`src/rtl/inst_fetch_ctrl.sv`:
```
// inst_fetch_ctrl: program sequencer owning the PC, program select and executed-instruction count
module inst_fetch_ctrl #(
   parameter int IW = 16,
   parameter int CW = 16
) (
   input  logic          Clk,
   input  logic          Reset,
   input  logic          Start,
   input  logic [1:0]    ProgSel,
   input  logic          Stall,
   input  logic          BranchEn,
   input  logic          BranchRel,
   input  logic [IW-1:0] Target,
   input  logic          Halt,
   output logic [IW-1:0] InstAddress,
   output logic [1:0]    ProgMux,
   output logic          Running,
   output logic          Done,
   output logic [CW-1:0] InstCount
);
   typedef enum logic [1:0] {IDLE, RUN, DONE} state_t;
   state_t state, state_n;
   logic [IW-1:0] pc_n;
   logic [1:0] prog_n;
   logic [CW-1:0] cnt_n, cnt_inc;
   logic run, start_ok;
   always_ff @(posedge Clk or posedge Reset)
      if (Reset) begin
         state <= IDLE;
         InstAddress <= '0;
         ProgMux <= 2'b00;
         InstCount <= '0;
      end else begin
         state <= state_n;
         InstAddress <= pc_n;
         ProgMux <= prog_n;
         InstCount <= cnt_n;
      end
   assign run = state == RUN;
   assign start_ok = !run && Start;
   assign Running = run;
   assign Done = state == DONE;
   always_comb
      state_n = run ? (Halt ? DONE : RUN) : (Start ? RUN : state);
   // Halt outranks Stall, which outranks a branch; the count saturates instead of wrapping
   always_comb begin
      cnt_inc = &InstCount ? InstCount : InstCount + 1'b1;
      prog_n = start_ok ? ProgSel : ProgMux;
      pc_n = start_ok ? '0
           : !run || Halt || Stall ? InstAddress
           : BranchEn ? (BranchRel ? InstAddress + Target : Target)
           : InstAddress + 1'b1;
      cnt_n = start_ok ? '0
            : !run || (Stall && !Halt) ? InstCount
            : cnt_inc;
   end
endmodule
```
`config.mk`:
```
export PLATFORM = asap7
export DESIGN_NAME = inst_fetch_ctrl
export DESIGN_NICKNAME = d
export VERILOG_FILES = /design/src/rtl/inst_fetch_ctrl.sv
export SDC_FILE = /design/constraint.sdc
export NUM_CORES = 1
export LEC_CHECK = 0
export BUFFER_PORTS_ARGS = -buffer_cell BUFx4_ASAP7_75t_R
export CAP_MARGIN = 0
export CORE_MARGIN = 1
export CORE_UTILIZATION = 50
export CORNER = TC
export DETAILED_ROUTE_END_ITERATION = 8
export HOLD_SLACK_MARGIN = 5.0
export PLACE_DENSITY = 0.73
export SKIP_CTS_REPAIR_TIMING = 1
export SLEW_MARGIN = 30
export SYNTH_ARGS = -nofsm -noshare
export SYNTH_HDL_FRONTEND = slang
export SYNTH_SLANG_ARGS = --single-unit
```
`constraint.sdc`:
```
# times in ps, capacitances in fF
create_clock -name Clk -period 1140 [get_ports Clk]
set_clock_uncertainty 15 [all_clocks]
set_input_delay 57 -clock Clk [delete_from_list [all_inputs] [get_ports Clk]]
set_output_delay 57 -clock Clk [all_outputs]
set_load 1 [all_outputs]
```
# == After elaboration in Yosys (flattened, before gate mapping) ==
# Index checks and enable logic that the tools add are counted.
# totals
out_inout_bits,36
regBits,36
elab_cells,32
in_bits,25
# op_classes
reduce_logical,10
muxes,10
add_sub_neg,3
n_eq_ne,5
# op_table
op,count
16-bit two-way mux,7
16-bit by 1-bit adder with 16-bit output (second input constant),2
16-bit adder,1
16-bit AND reduction,1
2-bit two-way mux,3
2-bit != test (second input constant),3
1-bit logical OR,3
2-bit by 1-bit == test with 1-bit output (second input constant),1
2-bit == test (second input constant),1
1-bit logical AND,2
1-bit zero test,2
2-bit AND reduction,1
2-bit nonzero test,1

# == Logic depth before layout (Yosys ltp) ==
# Gate-level depths: netlist (run 1).
# logic_depth
depth_word,6
ltp_mapped,12

# == Worst setup path before layout (run 1) ==
# No wires, ideal clock.
# synth_timing
kind,reg-to-reg
startpoint,reg InstCount[2]
endpoint,reg InstCount[5]
arrival_ps,407.6
required_ps,1106.0
setup_time_ps,19.0
stages_incl_launch_ff,13
path_buffers,3
period_less_slack_ps,441.5
setup_slack_ps,698.5
cell_sequence,DFFASRHQNx1 > BUFx6f > OR5x1 > OR4x1 > OR3x1 > OR2x2 > NOR2x1 > AO221x1 > BUFx6f > AND2x4 > BUFx6f > AO21x1 > OA21x2
# synth_between
elab_chain_len,4
# synth_rtl
item,line_no,rtl
start: declaration,19,output logic [CW-1:0] InstCount
start signal: assignment,37,InstCount <= cnt_n;
16-bit by 1-bit adder with 16-bit output,47,cnt_inc = &InstCount ? InstCount : InstCount + 1'b1;
16-bit two-way mux,47,
16-bit two-way mux,54,: !run || (Stall && !Halt) ? InstCount
16-bit two-way mux,53,cnt_n = start_ok ? '0
# Several ways; a longest one is shown, not always the timed one. The select of a mux whose other input is x is not followed.
# A chain may end at the register's enable or synchronous reset.

# == Worst setup path in the final report (run 1) ==
# layout_timing
startpoint,reg InstCount[2]
endpoint,reg InstCount[10]
# The elaborated chain is that of the path after synthesis.

==> results of run 1 <==
==> path summary, 6_finish.rpt <==
kind                                                     to  slack, ps
worst min-delay path                 ProgMux[1]$_DFFE_PP0P_         12
min in group asynchronous       InstAddress[13]$_DFFE_PP0P_         26
worst max-delay path              InstCount[10]$_DFFE_PP0P_        611
max in group asynchronous       InstAddress[12]$_DFFE_PP0P_       1049
worst min register to register    InstCount[15]$_DFFE_PP0P_         42
worst max register to register    InstCount[10]$_DFFE_PP0P_        611
==> placed cells by master (no fill, tap or decap), types with 3 or more instances in the layout <==
cell type,n
NOR3x1,4
NOR2x1,7
AND3x1,24
AOI211x1,3
OAI21x1,21
AO221x1,3
AND2x2,20
DFFASRHQNx1,36
AO22x1,8
OR3x1,21
INVx1,55
OR4x1,6
OA211x2,6
AOI21x1,3
AO32x1,3
OA21x2,38
OR5x1,4
AND4x1,3
OR2x2,12
AO21x1,44
BUFx4,60
BUFx2,6
MAJx2,12
XNOR2x2,29
NAND2x1,15
TIEHIx1,36
==> flip-flops by register name (all words and copies together) (netlist names) <==
name	flops
InstAddress	16
InstCount	16
ProgMux	2
state	2
==> cell type report <==
class | instances | area, um^2 | share of cell area (%)
Multi-Input combinational cell | 299 | 32.8 | 54.9
Sequential cell | 36 | 13.6 | 22.8
Timing Repair Buffer | 62 | 6.28 | 10.5
Inverter | 55 | 2.41 | 4.02
Tap cell | 74 | 2.16 | 3.61
Tie cell | 36 | 1.57 | 2.63
Clock buffer | 7 | 0.773 | 1.29
Clock inverter | 1 | 0.102 | 0.171
==> synthesized netlist by cell type, types with 7 or more instances <==
cell | n | share of area (%)
AND3x1 | 24 | 4.1
NOR2x1 | 7 | 1.2
AND2x2 | 20 | 3.4
AO22x1 | 8 | 2.1
OR2x2 | 12 | 2.1
NAND2x1 | 15 | 2.6
DFFASRHQNx1 | 36 | 27
OA21x2 | 38 | 7.6
MAJx2 | 12 | 3.1
OR3x1 | 21 | 3.6
OAI21x1 | 21 | 4.8
BUFx2 | 22 | 3.1
XNOR2x2 | 29 | 9.1
INVx1 | 55 | 4.7
AO21x1 | 44 | 7.6
==> logic make-up (layout without fill, tap and decap cells) <==
kind of cell / count (synthesis) / after routing / synth area share, %
AO/OA/AOI/OAI: 138 / 138 / 30.1
XOR/XNOR: 29 / 29 / 9.12
adder cells (fa/ha/maj): 13 / 13 / 3.49
buffers and inverters: 80 / 125 / 8.72
flip-flops: 36 / 36 / 26.8
other: 1 / 36 / 0.0858
AND/OR/NAND/NOR: 119 / 119 / 21.7
==> power by group through the flow <==
stage          clock (mW)  combinational (mW)  sequential (mW)
4_1_cts            0.0261               0.155           0.0718
2_1_floorplan           0               0.132           0.0640
5_1_grt            0.0271               0.161           0.0735
3_5_place_dp            0               0.154           0.0728
3_3_place_gp            0               0.153           0.0725
6_report           0.0258               0.154           0.0717
==> stage by stage <==
stage	hold slack (ps)	cells	worst slack, ps	util, %	instance area [um^2]
final	12.5	570	611	59.6	59.8
after global routing	6.12	570	596	59.6	59.8
after CTS	0.872	569	612	59.5	59.7
after detailed placement	44.0	561	618	58.6	58.8
after global placement	43.1	561	624	58.6	58.8
after floorplan	38.8	451	698	-	52.5
==> layer usage <==
layer | wire length (um) | track usage [%] | part of all wire, % | up-vias
M4 | 80 | 2.24 | 7.6 | 34
M7 | 0 | 0 | 0 | -
M1 | - | - | - | 1561
M3 | 530 | 18.8 | 50 | 200
M6 | 0 | 0 | 0 | 0
M5 | 30 | 2.01 | 2.9 | 0
M2 | 409 | 19.7 | 39 | 2266
==> metrics.txt, run 1 <==
status=complete, no violations; ys flop type=DFFASRHQNx1; RSZ-0062 raised after global routing=false; DP HPWL=803 um; final setup violating endpoints=0; FF+latch count, synth=36; Nets=roughly 520; slew margin rel.=between 40% and 50%; total wire length=1.05 mm; CP Launch Type=register; Clock Sink Count=36; clock power share=~10%; WL per Instance=roughly 1.8 um; cell-internal power=about 0.15 mW; Max-Cap Viols=0; CTS root buf=BUFx2; H-tree levels=2; drt pass-1 iters=3; Core Area=around 100 um^2; vias in the first global route=between 3k and 4k; largest net degree at the start of global routing=37; final period utilization=between 40% and 50%; Max rail drop VDD=roughly 1.9 mV; Num CTS Buffers=5; Residual DRC=0; Syn-to-layout area delta=17.3%; Slew Limit Fails=0; Slew @ Worst Pin=between 150 and 200 ps; CP max stage delay=90 ps; Mapped Area=about 51 um^2; final hold vios=0; Buffers on Ports=60; Net Sw Frac=between 40 and 50%; Combinational Power Share=between 60 and 70%; Setup TNS Final=0 ps; CTS clk-pin slew, worst paths=roughly 37 ps; Worst path top cell family by delay=simple AND/OR/NAND/NOR gates; kind of critical path=register to register; CTS tree=done; crit-path cells=OR5x1 -> OR4x1 -> OR3x1 -> OR2x2 -> NOR2x1 -> AO221x1 -> AND2x4 -> AO21x1 -> OA21x2; Critical path origin=InstCount[2]$_DFFE_PP0P_; Syn. warnings=1; synthesized area per cell=0.123 um^2; nature of the critical path endpoint=register; std cell rows=37; DR iter-0 viols=80; fmax=1890 MHz; cells after synthesis=between 400 and 500; PwrDens=about 4200 nW/um^2; worst reg2reg startpoint=InstCount[2]$_DFFE_PP0P_; Clk Latency, worst-skew pair=roughly 54 ps; layout cell share with drive strength beyond 1=between 30 and 40%; GRT overflow=0; Top-Level Pins=61; HP Start=ProgSel[1]; Overall Power=approximately 0.25 mW; Final Critical Period=roughly 530 ps; Seq/Total Area, Yosys=a little over a quarter; die area=approximately 150 um^2; Synth cell types=35; crit path max fanout=17; Clock Path Buffers=2; Die Span Y=about 12 um; Crit path required time=~1200 ps; GRT Total Usage=8.82%; HP Class=input port to register; crit path DAT=roughly 550 ps; instance count on the critical path=9; vias=a little over 4k; Reg2Reg Depth=9; RePlAce Congestion=0.533; Post-DRT Antenna Nets=0; vias per inst=7.12; fillers=slightly below 600; first-pass GRT wire length=~1.7 mm; slowest CP cell=DFFASRHQNx1; Die W=12.1 um; switching pwr=just over 0.1 mW; Post-synth ARST share=100%; Starting Density=approximately half; Hold Crit Depth=2; Buf+Inv Stages, Crit Path=0; Antenna Cells=0; Leak=48.5 nW; Reg power frac=28.5%
(Power assumes the default switching activity.)
==> run 2: changes to the inputs <==
- clock period: 1140 -> 490 ps (I/O delays scaled with it)
==> run 2 against run 1 <==
  * Flip-flop and latch count did not move
  * Wire length fell by 0.29%
  * Non-clock buffer count rose by 19
  * Core utilization rose by 1.3 points
  * Design area rose by 2.2%
  * Via count rose by 2.1%
  * Worst setup slack got worse by 560 ps
  * First-iteration DRC count fell by 2.5%
  * Power rose by 130%
  * Clock power rose by 91%
  * Register-to-register slack got worse by 560 ps
  * Sequential power rose by 120%
  * Critical endpoint is now InstCount[8]$_DFFE_PP0P_
==> metrics.txt, run 2 (synthesized netlist as in run 1, its figures left out) <==
status=complete, no violations; Clock Path Buffers=2; Leak=~50 nW; RSZ-0062 raised after global routing=false; Die W=12.1 um; RePlAce Congestion=0.541; WL per Instance=~1.8 um; Residual DRC=0; Num CTS Buffers=5; CP Launch Type=register; die area=146 um^2; cell-internal power=roughly 0.35 mW; most frequent cells in the layout=BUFx4 (60), INVx1 (55), AO21x1 (44); Post-DRT Antenna Nets=0; crit path max fanout=17; final hold vios=0; largest net degree at the start of global routing=37; Slew @ Worst Pin=112 ps; Max rail drop VDD=around 3.9 mV; vias in the first global route=roughly 3.8k; kind of critical path=register to register; vias=between 4k and 5k; crit path DAT=~460 ps; CTS tree=done; vias per inst=between 7 and 8; Combinational Power Share=~64%; Max-Cap Viols=0; first-pass GRT wire length=approximately 1.7 mm; DP HPWL=between 800 and 900 um; Slew Limit Fails=0; CTS root buf=BUFx2; commonest non-fill, non-tap cell in the layout=BUFx4; nature of the critical path endpoint=register; GRT Total Usage=slightly below 9%; std cell rows=37; Buf+Inv Stages, Crit Path=0; H-tree levels=2; Nets=between 500 and 600; PwrDens=9600 nW/um^2; total wire length=about 1.0 mm; fin cells=a little under 600; Syn-to-layout area delta=19.9%; Worst path top cell family by delay=simple AND/OR/NAND/NOR gates; Clock Sink Count=36; fmax=2270 MHz; switching pwr=approximately 0.24 mW; GRT overflow=0; placed insts=570; slew margin rel.=about two thirds; CP max stage delay=~90 ps; final period utilization=approximately nine tenths; clock power share=8.4%; Clk Latency, worst-skew pair=53 ps; Core Area=100 um^2; Die Span Y=approximately 12 um; CTS clk-pin slew, worst paths=around 33 ps; DR iter-0 viols=between 70 and 80; Starting Density=between 50 and 60%; Final Critical Period=about 440 ps; top flop regs=InstAddress: 16 flops, InstCount: 16 flops; fillers=around 560; Setup TNS Final=0 ps; Top-Level Pins=slightly above 60; Buffers on Ports=60; layout cell share with drive strength beyond 1=approximately two fifths; crit-path cells=OR5x1 -> OR4x1 -> OR3x1 -> OR2x2 -> NOR2x1 -> AO221x1 -> AND2x4 -> AO21x1 -> OA21x2; drt pass-1 iters=4; Antenna Cells=0; Crit path required time=512 ps; HP Class=input port to register; Net Sw Frac=about two fifths; Reg power frac=27.2%; final setup violating endpoints=0; slowest CP cell=DFFASRHQNx1
-- run 2: changes by cell type in the layout (fill, tap and decap cells not counted) --
cell	before	now
BUFx3	1	10
BUFx2	6	18
BUFx10	2	0
BUFx8	0	1
INVx5	1	0
-- run 2: layout make-up --
class                      count  area [um^2]  area share, %
inverter                      55         2.41           3.94
multi-input combinational    299         32.8           53.7
clock buffer                   8        0.685           1.12
timing repair buffer          81         7.80           12.8
sequential                    36         13.6           22.3
tap                           74         2.16           3.53
tie                           36         1.57           2.58
-- run 2: worst register-to-register path, stage by stage (launching register included) --
cell         delay, ps
DFFASRHQNx1         88
OR5x1               65
OR4x1               59
OR3x1               44
OR2x2               34
NOR2x1              12
AO221x1             32
AND2x4              34
AO21x1              23
OA21x2              21
-- run 2: layer usage --
metal	vias to the layer above	global-route usage, %	wire length (um)
M1	1599	-	-
M2	2300	20.2	410
M3	212	18.0	529
M4	34	1.95	80
M5	0	2.01	28
M6	0	0	0
M7	-	0	0
-- run 2: path summary, 6_finish.rpt --
path | start | slack (ps) | cells past startpoint | endpoint
worst min register to register | InstCount[15]$_DFFE_PP0P_ | 42 | 1 | InstCount[15]$_DFFE_PP0P_
worst max-delay path | InstCount[0]$_DFFE_PP0P_ | 49 | 9 | InstCount[8]$_DFFE_PP0P_
worst max register to register | InstCount[0]$_DFFE_PP0P_ | 49 | 9 | InstCount[8]$_DFFE_PP0P_
worst min-delay path | Target[3] | 8 | 4 | InstAddress[3]$_DFFE_PP0P_
min in group asynchronous | Reset | 12 | 4 | InstAddress[13]$_DFFE_PP0P_
max in group asynchronous | Reset | 413 | 4 | InstAddress[1]$_DFFE_PP0P_
-- run 2: per-stage QoR --
step	setup slack [ps]	hold slack (ps)	power, mW	utilization [%]	area [um^2]
after floorplan	48.5	6.27	0.455	-	52.5
after global placement	63.3	33.9	0.533	59.4	59.6
after detailed placement	58.0	33.9	0.537	59.4	59.6
after CTS	52.0	-28.7	0.585	60.1	60.3
after global routing	37.2	6.51	0.610	60.9	61.1
final	48.8	7.98	0.586	60.9	61.1
-- run 2: power groups by stage --
stage	Clock, mW	Sequential, mW	Combinational [mW]
final	0.0494	0.159	0.378
after global routing	0.0516	0.163	0.396
after CTS	0.0496	0.159	0.376
after detailed placement	0	0.161	0.376
after global placement	0	0.161	0.372
after floorplan	0	0.149	0.306
==> run 3: changes to the inputs <==
- CORE_UTILIZATION: 50 -> 35
- CTS_BUF_LIST: not set -> BUFx8_ASAP7_75t_R
- PLACE_DENSITY: 0.73 -> not set
==> run 3 against run 2 <==
  * Design area is 0.74% higher
  * Register-to-register slack better by 4 ps
  * Power is 4.0% higher
  * Hold slack worse by 3.9 ps
  * Die area is 35% higher
  * Sequential power hardly changed
  * Worst setup slack better by 3.7 ps
  * Via count is 2.6% lower
  * First-iteration DRC count is 36% lower
  * Critical path depth stayed put
  * Count of clock-buffer cells in the layout is 3 lower
  * Largest cell class unchanged
==> metrics.txt, run 3 (synthesized netlist as in run 1, its figures left out) <==
sequential cell area=~14 um^2; Slew @ Worst Pin=116 ps; Final Critical Period=438 ps; multi-input logic area=32.8 um^2; final setup violating endpoints=0; Max rail drop VDD=~2.2 mV; die area=approximately 200 um^2; worst reg2reg startpoint=InstCount[0]$_DFFE_PP0P_; DP HPWL=about 840 um; slew margin rel.=a little under two thirds; largest net degree at the start of global routing=37; final hold vios=0; GRT overflow=0; cell-internal power=0.364 mW; commonest non-fill, non-tap cell in the layout=BUFx4; first-pass GRT wire length=approximately 1.8 mm; Crit path required time=506 ps; nature of the critical path endpoint=register; fillers=roughly 780; final period utilization=between 80% and 90%; Nets=approximately 540; crit path DAT=454 ps; Die W=14.1 um; vias in the first global route=roughly 3.8k; crit path max fanout=17; H-tree levels=2; kind of critical path=register to register; Reg power frac=a little over a quarter; clock power share=between 10% and 20%; Post-DRT Antenna Nets=0; R2R Path End=InstCount[8]$_DFFE_PP0P_; GRT Total Usage=between 7 and 8%; Net Sw Frac=between 40% and 50%; Combinational Power Share=roughly 62%; Max-Cap Viols=0; Clock Sink Count=36; Clock Path Buffers=2; CTS clk-pin slew, worst paths=~17 ps; Top-Level Pins=61; CP Launch Type=register; Core Area=roughly 140 um^2; vias per inst=6.75; RSZ-0062 raised after global routing=false; RePlAce Congestion=0.545; Num CTS Buffers=5; status=complete, no violations; Starting Density=35.8%; Worst R2R Setup Slack=52 ps; fmax=about 2300 MHz; WL per Instance=between 1.5 and 2 um; Syn-to-layout area delta=20.8%; Overall Power=between 0.6 and 0.7 mW; PwrDens=slightly below 10000 nW/um^2; Setup TNS Final=0 ps; total wire length=1.13 mm; DR iter-0 viols=50; Antenna Cells=0; Post-Route Utilization=a little over two fifths; top flop regs=InstAddress: 16 flops, InstCount: 16 flops; vias=around 4.0k; fin cells=roughly 600; Clk Latency, worst-skew pair=49 ps; Reg2Reg Depth=9; Die Span Y=around 14 um; HP Class=input port to async pin; CTS root buf=BUFx8; Slew Limit Fails=0; switching pwr=0.246 mW; drt pass-1 iters=4; layout cell share with drive strength beyond 1=about two fifths; Buffers on Ports=60; CTS tree=done; most frequent cells in the layout=BUFx4 (60), INVx1 (55), AO21x1 (44); Residual DRC=0; placed insts=~600; Leak=50.6 nW; std cell rows=44
-- run 3: worst max path at each step --
stage / start / end / cells after the start
finish: InstCount[0]$_DFFE_PP0P_ / InstCount[8]$_DFFE_PP0P_ / 9
global route: InstCount[0]$_DFFE_PP0P_ / InstCount[8]$_DFFE_PP0P_ / 9
CTS: InstCount[0]$_DFFE_PP0P_ / InstCount[8]$_DFFE_PP0P_ / 9
detailed placement: InstAddress[0]$_DFFE_PP0P_ / InstAddress[15]$_DFFE_PP0P_ / 9
global placement: InstAddress[0]$_DFFE_PP0P_ / InstAddress[15]$_DFFE_PP0P_ / 9
floorplan: InstCount[2]$_DFFE_PP0P_ / InstCount[5]$_DFFE_PP0P_ / 12
-- run 3: per-layer routing --
metal  GRT usage [%]  share of wire, %  up-vias  wire (um)
M7                 0                 0        -          0
M3              15.3                51      172        579
M6                 0                 0        0          0
M5              1.61               2.6        0         29
M2              15.4                39     2244        437
M4              2.19               7.2       32         81
M1                 -                 -     1589          -
-- run 3: layout make-up --
| class | instances | share of cell area (%) |
|---|---|---|
| clock inverter | 3 | 0.355 |
| multi-input combinational | 299 | 53.3 |
| tie | 36 | 2.56 |
| timing repair buffer | 76 | 12.1 |
| sequential | 36 | 22.2 |
| inverter | 55 | 3.91 |
| tap | 88 | 4.17 |
| clock buffer | 5 | 1.42 |
-- run 3: critical path, cell delays in order, from the launching register on --
cell and delay, ps:
DFFASRHQNx1 83, OR5x1 64, OR4x1 59, OR3x1 44
OR2x2 34, NOR2x1 12, AO221x1 32, AND2x4 33
AO21x1 21, OA21x2 21
-- run 3: power by group through the flow --
stage          clock, mW  combinational [mW]  sequential, mW
2_1_floorplan          0               0.306           0.149
3_3_place_gp           0               0.375           0.161
3_5_place_dp           0               0.378           0.161
4_1_cts           0.0727               0.379           0.160
5_1_grt           0.0758               0.398           0.163
6_report          0.0722               0.378           0.159
-- run 3: per-stage QoR --
step	hold slack [ps]	instance area (um^2)	setup slack, ps
floorplan	6.27	52.5	48.5
global placement	33.6	60.0	62.3
detailed placement	33.6	60.0	57.5
CTS	-20.0	61.1	55.0
global route	6.80	61.6	36.8
finish	4.10	61.6	52.4
